==> src/rtl/hdmi_fb_pkg.sv <==
// Shared definitions for the HDMI framebuffer streamer: output mode encodings,
// the colour-bar table, the per-pixel delay-line tag and width helpers.
package hdmi_fb_pkg;

    typedef enum logic [1:0] {
        MODE_FB    = 2'b00,
        MODE_BARS  = 2'b01,
        MODE_FILL  = 2'b10,
        MODE_BLACK = 2'b11
    } mode_e;

    localparam int NUM_BARS = 8;

    // Index 0 is the leftmost bar; each entry is {ch2,ch1,ch0} at full scale or zero.
    localparam logic [NUM_BARS-1:0][2:0] BAR_TABLE = {
        3'b000, 3'b001, 3'b100, 3'b101, 3'b010, 3'b011, 3'b110, 3'b111
    };

    typedef struct packed {
        logic       hs;
        logic       vs;
        logic       act;
        logic [2:0] bar;
        mode_e      mode;
    } vid_tag_t;

    function automatic int clog2(input int value);
        int w;
        w = 0;
        while ((1 << w) < value) begin
            w++;
        end
        return w;
    endfunction

    function automatic int cnt_width(input int total);
        return (clog2(total) < 1) ? 1 : clog2(total);
    endfunction

endpackage

==> src/rtl/hdmi_timing_gen.sv <==
// Horizontal/vertical raster counters with raw sync, active-area decode and the
// frame-start / frame-sync strobes, all decoded straight from the counters.
module hdmi_timing_gen
    import hdmi_fb_pkg::*;
#(
    parameter int H_ACTIVE = 640,
    parameter int H_FP     = 16,
    parameter int H_SYNC   = 96,
    parameter int H_BP     = 48,
    parameter int V_ACTIVE = 480,
    parameter int V_FP     = 10,
    parameter int V_SYNC   = 2,
    parameter int V_BP     = 33
) (
    input  logic i_clk,
    input  logic i_rst_n,
    output logic o_hs_raw,
    output logic o_vs_raw,
    output logic o_act,
    output logic o_frame_start,
    output logic o_frame_sync
);

    localparam int H_TOTAL = H_SYNC + H_BP + H_ACTIVE + H_FP;
    localparam int V_TOTAL = V_SYNC + V_BP + V_ACTIVE + V_FP;
    localparam int HW      = cnt_width(H_TOTAL);
    localparam int VW      = cnt_width(V_TOTAL);

    localparam logic [HW-1:0] H_LAST      = HW'(H_TOTAL - 1);
    localparam logic [VW-1:0] V_LAST      = VW'(V_TOTAL - 1);
    localparam logic [HW-1:0] H_SYNC_END  = HW'(H_SYNC);
    localparam logic [VW-1:0] V_SYNC_END  = VW'(V_SYNC);
    localparam logic [HW-1:0] H_ACT_FIRST = HW'(H_SYNC + H_BP);
    localparam logic [HW-1:0] H_ACT_LAST  = HW'(H_SYNC + H_BP + H_ACTIVE - 1);
    localparam logic [VW-1:0] V_ACT_FIRST = VW'(V_SYNC + V_BP);
    localparam logic [VW-1:0] V_ACT_LAST  = VW'(V_SYNC + V_BP + V_ACTIVE - 1);
    // With no vertical front porch the swap point coincides with line 0.
    localparam logic [VW-1:0] V_FS_LINE   = VW'((V_SYNC + V_BP + V_ACTIVE) % V_TOTAL);

    logic [HW-1:0] r_hcount;
    logic [VW-1:0] r_vcount;

    always_ff @(posedge i_clk or negedge i_rst_n) begin
        if (!i_rst_n) begin
            r_hcount <= '0;
            r_vcount <= '0;
        end else if (r_hcount == H_LAST) begin
            r_hcount <= '0;
            r_vcount <= (r_vcount == V_LAST) ? '0 : r_vcount + 1'b1;
        end else begin
            r_hcount <= r_hcount + 1'b1;
        end
    end

    assign o_hs_raw      = (r_hcount < H_SYNC_END);
    assign o_vs_raw      = (r_vcount < V_SYNC_END);
    assign o_act         = (r_hcount >= H_ACT_FIRST) && (r_hcount <= H_ACT_LAST) &&
                           (r_vcount >= V_ACT_FIRST) && (r_vcount <= V_ACT_LAST);
    assign o_frame_start = (r_hcount == '0) && (r_vcount == '0);
    assign o_frame_sync  = (r_hcount == '0) && (r_vcount == V_FS_LINE);

endmodule

==> src/rtl/hdmi_fb_stream.sv <==
// Framebuffer-to-TMDS pixel streamer: address generation, frame-latched mode,
// a delay line matching the RAM read latency, and the registered pixel mux.
module hdmi_fb_stream
    import hdmi_fb_pkg::*;
#(
    parameter int H_ACTIVE = 640,
    parameter int H_FP     = 16,
    parameter int H_SYNC   = 96,
    parameter int H_BP     = 48,
    parameter int V_ACTIVE = 480,
    parameter int V_FP     = 10,
    parameter int V_SYNC   = 2,
    parameter int V_BP     = 33,
    parameter bit SYNC_POL = 1'b0,
    parameter int RD_LAT   = 1,
    parameter int BPC      = 8,
    parameter int DIN_W    = 32,
    parameter int ADDR_W   = 19
) (
    input  logic              i_clk,
    input  logic              i_rst_n,
    input  logic [1:0]        i_mode,
    input  logic [3*BPC-1:0]  i_fill_color,
    output logic              o_rd_en,
    output logic [ADDR_W-1:0] o_rd_addr,
    input  logic [DIN_W-1:0]  i_din,
    output logic [BPC-1:0]    o_ch0,
    output logic [BPC-1:0]    o_ch1,
    output logic [BPC-1:0]    o_ch2,
    output logic              o_hsync,
    output logic              o_vsync,
    output logic              o_data_en,
    output logic              o_frame_sync,
    output logic              o_hdmi_enable
);

    localparam int BAR_W = H_ACTIVE / NUM_BARS;
    localparam int BW    = cnt_width(BAR_W);
    localparam logic [BW-1:0] BAR_LAST = BW'(BAR_W - 1);

    if (ADDR_W < clog2(H_ACTIVE * V_ACTIVE)) begin : g_addr_w_check
        $error("hdmi_fb_stream: ADDR_W too small for H_ACTIVE*V_ACTIVE");
    end
    if (RD_LAT < 1 || RD_LAT > 4) begin : g_rd_lat_check
        $error("hdmi_fb_stream: RD_LAT must be 1..4");
    end
    if (DIN_W < 3 * BPC) begin : g_din_w_check
        $error("hdmi_fb_stream: DIN_W must hold three channels");
    end
    if ((H_ACTIVE % NUM_BARS) != 0) begin : g_h_active_check
        $error("hdmi_fb_stream: H_ACTIVE must be a multiple of 8");
    end

    logic w_hs_raw;
    logic w_vs_raw;
    logic w_act;
    logic w_frame_start;
    logic w_frame_sync;

    hdmi_timing_gen #(
        .H_ACTIVE (H_ACTIVE),
        .H_FP     (H_FP),
        .H_SYNC   (H_SYNC),
        .H_BP     (H_BP),
        .V_ACTIVE (V_ACTIVE),
        .V_FP     (V_FP),
        .V_SYNC   (V_SYNC),
        .V_BP     (V_BP)
    ) u_timing (
        .i_clk         (i_clk),
        .i_rst_n       (i_rst_n),
        .o_hs_raw      (w_hs_raw),
        .o_vs_raw      (w_vs_raw),
        .o_act         (w_act),
        .o_frame_start (w_frame_start),
        .o_frame_sync  (w_frame_sync)
    );

    mode_e             r_mode;
    logic              r_rd_en;
    logic [ADDR_W-1:0] r_rd_addr;
    logic [BW-1:0]     r_bar_cnt;
    logic [2:0]        r_bar_idx;

    // Mode only changes at the top of a frame so a frame never mixes sources.
    always_ff @(posedge i_clk or negedge i_rst_n) begin
        if (!i_rst_n) begin
            r_mode <= MODE_BLACK;
        end else if (w_frame_start) begin
            r_mode <= mode_e'(i_mode);
        end
    end

    always_ff @(posedge i_clk or negedge i_rst_n) begin
        if (!i_rst_n) begin
            r_rd_en   <= 1'b0;
            r_rd_addr <= '0;
        end else begin
            r_rd_en <= w_act && (r_mode == MODE_FB);
            if (w_frame_start) begin
                r_rd_addr <= '0;
            end else if (r_rd_en) begin
                r_rd_addr <= r_rd_addr + 1'b1;
            end
        end
    end

    // Bar index tracks the stage-0 counters so it stays aligned with act.
    always_ff @(posedge i_clk or negedge i_rst_n) begin
        if (!i_rst_n) begin
            r_bar_cnt <= '0;
            r_bar_idx <= '0;
        end else if (!w_act) begin
            r_bar_cnt <= '0;
            r_bar_idx <= '0;
        end else if (r_bar_cnt == BAR_LAST) begin
            r_bar_cnt <= '0;
            r_bar_idx <= r_bar_idx + 3'd1;
        end else begin
            r_bar_cnt <= r_bar_cnt + 1'b1;
        end
    end

    vid_tag_t w_tag;
    vid_tag_t r_dly [RD_LAT+1];
    vid_tag_t w_last;

    assign w_tag  = {w_hs_raw, w_vs_raw, w_act, r_bar_idx, r_mode};
    assign w_last = r_dly[RD_LAT];

    always_ff @(posedge i_clk or negedge i_rst_n) begin
        if (!i_rst_n) begin
            for (int i = 0; i <= RD_LAT; i++) begin
                r_dly[i] <= '0;
            end
        end else begin
            r_dly[0] <= w_tag;
            for (int i = 1; i <= RD_LAT; i++) begin
                r_dly[i] <= r_dly[i-1];
            end
        end
    end

    logic [3*BPC-1:0] w_pix;
    logic [2:0]       w_bar_bits;

    always_comb begin
        w_pix      = '0;
        w_bar_bits = BAR_TABLE[w_last.bar];
        if (w_last.act) begin
            case (w_last.mode)
                MODE_FB:   w_pix = i_din[3*BPC-1:0];
                MODE_BARS: w_pix = {{BPC{w_bar_bits[2]}}, {BPC{w_bar_bits[1]}}, {BPC{w_bar_bits[0]}}};
                MODE_FILL: w_pix = i_fill_color;
                default:   w_pix = '0;
            endcase
        end
    end

    logic [3*BPC-1:0] r_pix;
    logic             r_hsync;
    logic             r_vsync;
    logic             r_data_en;

    always_ff @(posedge i_clk or negedge i_rst_n) begin
        if (!i_rst_n) begin
            r_pix     <= '0;
            r_hsync   <= ~SYNC_POL;
            r_vsync   <= ~SYNC_POL;
            r_data_en <= 1'b0;
        end else begin
            r_pix     <= w_pix;
            r_hsync   <= w_last.hs ? SYNC_POL : ~SYNC_POL;
            r_vsync   <= w_last.vs ? SYNC_POL : ~SYNC_POL;
            r_data_en <= w_last.act;
        end
    end

    logic w_unused_din;
    assign w_unused_din = ^i_din;

    assign o_rd_en       = r_rd_en;
    assign o_rd_addr     = r_rd_addr;
    assign o_ch0         = r_pix[BPC-1:0];
    assign o_ch1         = r_pix[2*BPC-1:BPC];
    assign o_ch2         = r_pix[3*BPC-1:2*BPC];
    assign o_hsync       = r_hsync;
    assign o_vsync       = r_vsync;
    assign o_data_en     = r_data_en;
    assign o_frame_sync  = w_frame_sync;
    assign o_hdmi_enable = 1'b1;

endmodule
==> config.mk <==
export PLATFORM = ihp-sg13g2
export DESIGN_NAME = hdmi_fb_stream
export DESIGN_NICKNAME = d
export VERILOG_FILES = /design/src/rtl/hdmi_fb_pkg.sv /design/src/rtl/hdmi_timing_gen.sv /design/src/rtl/hdmi_fb_stream.sv
export SDC_FILE = /design/constraint.sdc
export NUM_CORES = 1
export LEC_CHECK = 0
export BUFFER_PORTS_ARGS = -buffer_cell sg13g2_buf_1
export CAP_MARGIN = 20
export CORE_MARGIN = 25
export CORE_UTILIZATION = 50
export DETAILED_ROUTE_END_ITERATION = 12
export PLACE_DENSITY = 0.76
export SLEW_MARGIN = 5
export SYNTH_ARGS = -nofsm -noshare
export SYNTH_HDL_FRONTEND = slang
export SYNTH_HIERARCHICAL = 1
export SYNTH_SLANG_ARGS = --single-unit
export TNS_END_PERCENT = 20
==> constraint.sdc <==
create_clock -name i_clk -period 3.9 [get_ports i_clk]
set_input_delay 0.585 -clock i_clk [delete_from_list [all_inputs] [get_ports i_clk]]
set_output_delay 0.585 -clock i_clk [all_outputs]
set_load 0.02 [all_outputs]
======== Word level (Yosys, flattened, before mapping) ========
Memory sizes are Yosys's and may differ from the RTL's.
Index checks and enable logic that the tools add are counted.
cells by class
  equal/unequal tests ..................... 7
  mux-type cells .......................... 13
  order comparisons ....................... 7
  add/subtract/negate cells ............... 5
  reduce and logical (&&, ||, !) cells .... 11
operators with widths
  cell                     number
  $pmux W24 S3             1
  $mux W19                 2
  $eq A10 B10 Y1 const B   3
  $mux W24                 1
  $add A10 B1 Y10 const B  2
  $le A10 B10 Y1 const B   2
  $logic_not A10 Y1        2
  $mux W10                 2
  $add A19 B1 Y19 const B  1
  $mux W7                  2
  $ge A10 B6 Y1 const B    1
  $ge A10 B8 Y1 const B    1
  $lt A10 B2 Y1 const B    1
  $lt A10 B7 Y1 const B    1
  $mux W3                  3
  $add A7 B1 Y7 const B    1
  $eq A7 B7 Y1 const B     1
  $logic_and A1 B1 Y1      6
  $logic_not A2 Y1         2
  $lt A3 B4 Y1 const B     1
  $add A3 B1 Y3 const B    1
  $eq A2 B1 Y1 const B     1
  $eq A2 B2 Y1 const B     1
  $mux W1                  2
  other kinds (2)          2
word-level totals
  register bits ........................... 95
  input port bits ......................... 60
  memories ................................ 1
  output and inout bits ................... 49
  ROM bits ................................ 24
  logic and storage cells ................. 65
memories
  memory           depth  bits a word  rd ports  clocked after memory_dff  write ports  line                   text
  (no name shown)  8      3            1         0                         0            hdmi_fb_stream.sv:149  w_bar_bits = BAR_TABLE[w_last.bar];

======== Depth between registers and ports, before layout ========
Gate-level depths: netlist of the first run.
  word-level depth ........................ 5
  depth in mapped cells ................... 7
  depth with buffers taken out ............ 6

======== Cells and area by module ========
Netlist of the first run, hierarchy kept.
modules (own cells, without submodules)
  module           area an instance (um2)  times used  seq. area each (um2)  cells an instance
  hdmi_fb_stream   5,869.5                 1           3,674.2               308
  hdmi_timing_gen  1,992.2                 1           979.8                 121

======== Worst setup path after synthesis of the first run ========
Ideal clock, no wire load.
  kind .................................... reg2out
  from .................................... register u_timing.r_hcount[5]
  to ...................................... output o_frame_sync
  data arrival time ....................... 0.909 ns
  data required time ...................... 3.315 ns
  cell stages (with the launch flop) ...... 6
  slack ................................... 2.406 ns
  path buffers ............................ 1
  path through ............................ dfrbpq_1 or2_1 buf_1 nor2_1 nand3_1 nor4_1
between the ends
  longest elaborated chain between the ends .. 2
RTL lines
  what                    line                   text
  from (decl)             hdmi_timing_gen.sv:40  logic [HW-1:0] r_hcount;
  from (signal assigned)  hdmi_timing_gen.sv:51  r_hcount <= r_hcount + 1'b1;
  $logic_not A10 Y1       hdmi_timing_gen.sv:60  assign o_frame_sync = (r_hcount == '0) && (r_vcount == V_FS_LINE);
  $logic_and A1 B1 Y1     hdmi_timing_gen.sv:60
  to (decl)               hdmi_fb_stream.sv:33   output logic o_frame_sync,
No other way between the ends.

======== Worst setup path in the final report of the first run ========
  from .................................... register u_timing.r_vcount[6]
  to ...................................... register r_rd_addr[5] (netlist: o_rd_addr[5])
between the ends
  longest elaborated chain between the ends .. 3
  elaborated cells on any way between the ends .. 4
  those cells by class .................... mux (1); reduce/logical (3)
RTL lines
  what                                                   line                   text
  from (decl)                                            hdmi_timing_gen.sv:41  logic [VW-1:0] r_vcount;
  from (signal assigned)                                 hdmi_timing_gen.sv:49  r_vcount <= (r_vcount == V_LAST) ? '0 : r_vcount + 1'b1;
  $logic_not A10 Y1 (*)                                  hdmi_timing_gen.sv:59  assign o_frame_start = (r_hcount == '0) && (r_vcount == '0);
  $logic_and A1 B1 Y1 (*)                                hdmi_timing_gen.sv:59
  net w_frame_start                                      hdmi_fb_stream.sv:57   logic w_frame_start;
  $mux W19 / $reduce_bool A2 Y1 (equally long branches)  n/a
  to (signal assigned)                                   hdmi_fb_stream.sv:103  r_rd_addr <= r_rd_addr + 1'b1;
  to (decl)                                              hdmi_fb_stream.sv:81   logic [ADDR_W-1:0] r_rd_addr;
Mark *: on every way through the listed nets, which the timed path passes. The rest lies on a longest branch.
A chain may end at the register's enable or synchronous reset.

==> results of run 1 <==
-- report_power, final --
group          total, mW  switching (mW)  internal [mW]
Sequential          1.31         0.00131           1.30
Clock              0.530           0.220          0.310
Combinational     0.0542          0.0331         0.0211
Total               1.89           0.255           1.63
-- critical path, cell delays in order, from the launching register on --
cell      delay, ns
dfrbpq_1       0.22
nor4_1         0.32
nand2_1        0.13
nor4_1         0.52
buf_1          0.25
buf_1          0.17
buf_1          0.17
nor2_1         0.06
-- metal layers --
layer,part of all wire,up-vias,GRT usage
Metal5,0,-,0
Metal4,0.020,0,0
Metal3,0.48,74,0.105
Metal2,0.50,1547,0.147
Metal1,-,1803,-
-- cells by family after synthesis --
group,Yosys count
and+or+nand+nor,188
DFF,95
AOI/OAI and AO/OA,76
xor gates and xnor gates,34
buffers and inverters,34
muxes,1
other,1
-- sequential cells by signal (all words and copies together), names as in the netlist --
signal	count
r_pix	24
o_rd_addr	19
r_dly	16
u_timing/r_hcount	10
u_timing/r_vcount	10
r_bar_cnt	7
r_bar_idx	3
r_mode	2
o_data_en	1
o_hsync	1
o_rd_en	1
o_vsync	1
-- cell usage after synthesis, drive strengths merged --
cell	count	area (µm²)
xor2	8	116
nor2	30	218
tiehi	1	7.26
nand3b	1	12.7
nor2b	32	290
and4	3	43.5
o21ai	10	90.7
a221oi	2	29.0
nand2	20	145
a21oi	61	553
nor3	8	72.6
inv	15	81.6
or4	2	30.8
nand4	13	142
nor4	11	131
a21o	1	12.7
or3	5	63.5
dfrbpq	95	4650
a22oi	2	21.7
and3	2	25.4
xnor2	26	377
nand3	16	145
nand2b	30	272
mux2	1	18.1
or2	2	18.1
buf	19	172
and2	13	118
-- cell type report --
| type | count | share of cell area |
|---|---|---|
| tie | 1 | 0.000802 |
| clock inverter | 1 | 0.000601 |
| inverter | 15 | 0.00902 |
| multi-input combinational | 299 | 0.326 |
| sequential | 95 | 0.514 |
| timing repair buffer | 133 | 0.107 |
| clock buffer | 17 | 0.0433 |
-- path summary, 6_finish.rpt --
check	endpoint	slack (ns)	cells after the start
min in group asynchronous	o_rd_addr[14]	0.51	1
min reg2reg	r_dly[5]	0.19	0
max in group asynchronous	r_pix[15]	2.48	5
min	r_dly[5]	0.19	0
max	o_rd_addr[5]	1.93	7
max reg2reg	o_rd_addr[5]	1.93	7
-- metrics by stage --
stage,setup slack (ns),util,cells
final,1.93,0.600,561
after global routing,1.76,0.600,561
after floorplan,2.41,-,429
after global placement,2.01,0.573,543
after CTS,1.94,0.600,561
after detailed placement,1.97,0.573,543
==> reports/qor.yml, run 1 <==
outcome:
  outcome: "finished, violations left"
  violations: "max-fanout violations"
final_layout:
  fin_area_um2: 9050
  diodes: 0
  fillers: 765
  nets: 622
  layout-drive-gt1-share: 0.0339
  final_common_cell: "buf_1"
  multiInputGateArea_um2: 2950
  syn2layout_area_growth_pct: 15.1
  layout_common_cells: "buf_1 (133), dfrbpq_1 (95), a21oi_1 (61)"
  register_area_um2: 4650
timing:
  min_period_over_period: 0.505
  relSlewSlack: 0.763
  drv_fanout: 1
  fin_hold_ws_ns: 0.193
  hold_violations: 0
  period_needed_ns: 1.97
  worst_pin_slew_ns: 0.595
  slew_violations: 0
  finClkSkew_ns: 0.00641
  max_freq_mhz: 508
  setup_tns_ns: 0
  rsz0062_at_grt: "no"
  finalSetupViolCount: 0
logic_synthesis:
  synth_compound_area_frac: 0.0900
  syn_area_per_cell_um2: 18.3
  syn_area_um2: 7860
  synth_comb_area_leader: "simple AND/OR/NAND/NOR gates"
  yosys_warnings: 4
  synth-xor-area-share: 0.0628
  syn_nets: 489
  synth_mux_area_frac: 0.00231
  seq_area_frac_synth: 0.592
  ys_types: 32
  postSynthRegisterBits: 95
  netlist_instances: 429
  synth_simple_gate_area_share: 0.220
pwr:
  pwr_density_cell_nw_per_um2: 209
  irDropWorstVdd_v: 0.00292
  p_leak_nw: 425
  total_power_mw: 1.89
min_path:
  hold_start: "r_dly[13]"
  hp-class: "reg -> reg"
grt:
  grt_pass1_wl_um: 22200
  grt_pass1_vias: 3492
  grtUsageTotal: 0.0620
  grt_start_max_net_pins: 17
  antenna_found_initial: 0
  grt-ovfl-total: 0
floorplanning:
  die-area_um2: 30800
  num_rows: 32
  core_area_um2: 15100
  taps: 0
  ios: 109
  die_x_um: 175
  initial_utilization: 0.521
  die_h_um: 175
routing:
  ant_nets: 0
  drt_iter0_drc: 195
  post_drt_wl_per_cell_um: 24.9
  dr.pass1.iters: 4
  dr_wl_metal3_um: 6730
  drcViolationCount: 0
  vias: 3424
  wl_metal4_um: 281
  via_per_inst: 6.10
  wl_metal2_um: 6950
  routed_wl_um: 14000
critical_path:
  arrival_ns: 2.18
  end_kind: "flop"
  required_ns: 4.11
  path_class: "reg -> reg"
  r2r-start: "u_timing/r_vcount[6]"
  cp-startpoint: "u_timing/r_vcount[6]"
  startpoint_type: "flop"
  critPathMaxFanout: 8
place:
  dpl_cell_area_um2: 8650
  port_buffers: 99
  hpwlAfterDp_um: 11200
  place.gp.congestion: 0.614
clock_network:
  clkSlewWorstSetupHoldPaths_ns: 0.03
  postCtsSetupRepairBufs: 0
  cts_resized: 0
  cts_tree: "built"
  numCtsBuffers: 17
  worstSkewPairLatency_ns: 0.33
  max-clock-path-buffers: 2
  htreeDepth: 4
  cts_hold_buf: 0
  cts_num_sinks: 95
  clockRootBuffer: "buf_4"
run:
  maxCapViolCount: 0
(Power assumes the default switching activity.)
==> inputs of run 2 (changes only) <==
==> constraint.sdc (replaced) <==
create_clock -name i_clk -period 1.93 [get_ports i_clk]
set_input_delay 0.2895 -clock i_clk [delete_from_list [all_inputs] [get_ports i_clk]]
set_output_delay 0.2895 -clock i_clk [all_outputs]
set_load 0.02 [all_outputs]
==> run 2 against run 1 <==
The run still ends with max-fanout violations unresolved. Cell area increased by 0.48%. Power up 100%. Setup slack lost 1.7 ns. Cell count grew 1.1%. Worst hold slack worse by 0.091 ns. Sequential power grew 100%. Flip-flop and latch count unchanged. Die area unchanged. Clock power grew 100%. Critical path type is now reg -> out. Critical endpoint is now o_frame_sync. Largest cell class unchanged. Highest routed layer is now Metal5.
==> reports/qor.yml, run 2 (synthesis results as in run 1) <==
outcome:
  outcome: "finished, violations left"  # unchanged
  violations: "max-fanout violations"  # unchanged
final_layout:
  syn2layout_area_growth_pct: 15.7  # was 15.1%
  fin_util: 0.603  # was 0.600
  nets: 628  # was 622
  final_common_cell: "buf_1"  # unchanged
  layout_common_cells: "buf_1 (139), dfrbpq_1 (95), a21oi_1 (61)"  # was buf_1 (133), dfrbpq_1 (95), a21oi_1 (61)
  largest_reg_flops: 24  # unchanged
  diodes: 0  # unchanged
  layout-drive-gt1-share: 0.0335  # was 0.0339
  regMostFlops: "r_pix"  # unchanged
routing:
  ant_nets: 0  # unchanged
  via_per_inst: 6.00  # was 6.10
  routed_wl_um: 14300  # was 14000 µm
  vias: 3404  # was 3424
  post_drt_wl_per_cell_um: 25.3  # was 24.9 µm
  drcViolationCount: 0  # unchanged
  drt_iter0_drc: 177  # was 195
  dr.pass1.iters: 6  # was 4
clock_network:
  clockRootBuffer: "buf_4"  # unchanged
  worstSkewPairLatency_ns: 0.33  # about the same
  cts_resized: 0  # unchanged
  max-clock-path-buffers: 2  # unchanged
  cts_num_sinks: 95  # unchanged
  htreeDepth: 4  # unchanged
  numCtsBuffers: 17  # unchanged
  cts_tree: "built"  # unchanged
  cts_hold_buf: 0  # unchanged
  postCtsSetupRepairBufs: 0  # unchanged
  clkSlewWorstSetupHoldPaths_ns: 0.04  # was 0.03 ns
floorplanning:
  core_area_um2: 15100  # unchanged
  ios: 109  # unchanged
  taps: 0  # unchanged
  die_h_um: 175  # unchanged
  num_rows: 32  # unchanged
  initial_utilization: 0.521  # unchanged
  die_x_um: 175  # unchanged
  die-area_um2: 30800  # unchanged
critical_path:
  crit_chain: "nor4_1 -> nand2_1 -> nor4_1 -> buf_1"  # was nor4_1 -> nand2_1 -> nor4_1 -> buf_1 -> buf_1 -> buf_1 -> nor2_1
  cp_common_cell: "nor4_1"  # was buf_1
  cpPeakStageDelay_ns: 0.35  # was 0.52 ns
  cp-startpoint: "u_timing/r_vcount[6]"  # unchanged
  path_class: "reg -> out"  # was reg -> reg
  required_ns: 1.64  # was 4.11 ns
  startpoint_type: "flop"  # unchanged
  critPathMaxFanout: 6  # was 8
  arrival_ns: 1.38  # was 2.18 ns
  crit_path_top_delay_cell: "nor4_1"  # unchanged
  end_kind: "primary output"  # was flop
  r2r-start: "u_timing/r_vcount[6]"  # unchanged
place:
  hpwlAfterDp_um: 11600  # was 11200 µm
  place.gp.congestion: 0.609  # was 0.614
  port_buffers: 99  # unchanged
timing:
  fin_hold_ws_ns: 0.102  # was 0.193 ns
  setup_tns_ns: 0  # unchanged
  min_period_over_period: 0.864
  hold_violations: 0  # unchanged
  drv_fanout: 1  # unchanged
  slew_violations: 0  # unchanged
  period_needed_ns: 1.67
  finClkSkew_ns: 0.00730  # was 0.00641 ns
  rsz0062_at_grt: "no"  # unchanged
  finalSetupViolCount: 0  # unchanged
  worst_pin_slew_ns: 0.429  # was 0.595 ns
  max_freq_mhz: 600
  relSlewSlack: 0.829  # was 0.763
grt:
  grt-ovfl-total: 0  # unchanged
  grt_start_max_net_pins: 17  # unchanged
  antenna_found_initial: 0  # unchanged
  grt_pass1_wl_um: 22200  # about the same
  grtUsageTotal: 0.0627  # was 0.0620
  grt_pass1_vias: 3378  # was 3492
pwr:
  irDropWorstVdd_v: 0.00564  # was 0.00292 V
  p_leak_nw: 427  # was 425 nW
  pwr_density_cell_nw_per_um2: 421  # was 209 nW/µm²
run:
  maxCapViolCount: 0  # unchanged
min_path:
  hp-class: "in -> reg"  # was reg -> reg
  hold_start: "i_mode[1]"  # was r_dly[13]
[run 2: changes by cell type in the layout (fill, tap and decap cells not counted), sizes merged]
cell / change
buf: +6
[run 2: worst max-delay path, delay by kind of cell, from the launching register on]
kind	cells	cell delay [ns]
and+or+nand+nor	3	0.66
DFF	1	0.22
buffers and inverters	1	0.17
[run 2: worst paths after layout]
check / to / slack [ns] / cells past startpoint
worst max-delay path: o_frame_sync / 0.26 / 4
worst min-delay path: r_mode[1] / 0.10 / 2
worst max register to register: o_rd_addr[7] / 0.34 / 5
worst min register to register: o_hsync / 0.19 / 0
max in group asynchronous: u_timing/r_hcount[1] / 1.15 / 3
min in group asynchronous: r_dly[14] / 0.24 / 1
[run 2: final cells by class]
| cell class | count | area, µm² |
|---|---|---|
| Sequential cell | 95 | 4650 |
| Multi-Input combinational cell | 299 | 2950 |
| Tie cell | 1 | 7.26 |
| Fill cell | 745 | 6000 |
| Inverter | 15 | 81.6 |
| Timing Repair Buffer | 139 | 1010 |
| Clock buffer | 17 | 392 |
| Clock inverter | 1 | 5.44 |
[run 2: routing by layer]
metal / vias up / part of all wire / wire length [µm] / global-route usage
Metal1: 1812 / - / - / -
Metal2: 1535 / 0.50 / 7210 / 0.151
Metal3: 55 / 0.48 / 6860 / 0.103
Metal4: 2 / 0.018 / 257 / 0.00116
Metal5: - / 0.0015 / 21 / 0
[run 2: through the flow]
stage               instance area (µm²)  total power [mW]  worst slack [ns]  instances
finish                             9100              3.83             0.263        567
global route                       9100              3.94            0.0727        567
CTS                                9100              3.86             0.231        567
detailed placement                 8700              2.78             0.303        549
global placement                   8700              2.77             0.399        549
floorplan                          7860              2.71             0.661        429
[run 2: power by group]
group	total (mW)	switching, mW	internal (mW)
registers	2.64	0.00230	2.63
logic	0.112	0.0686	0.0433
clock network	1.08	0.451	0.626
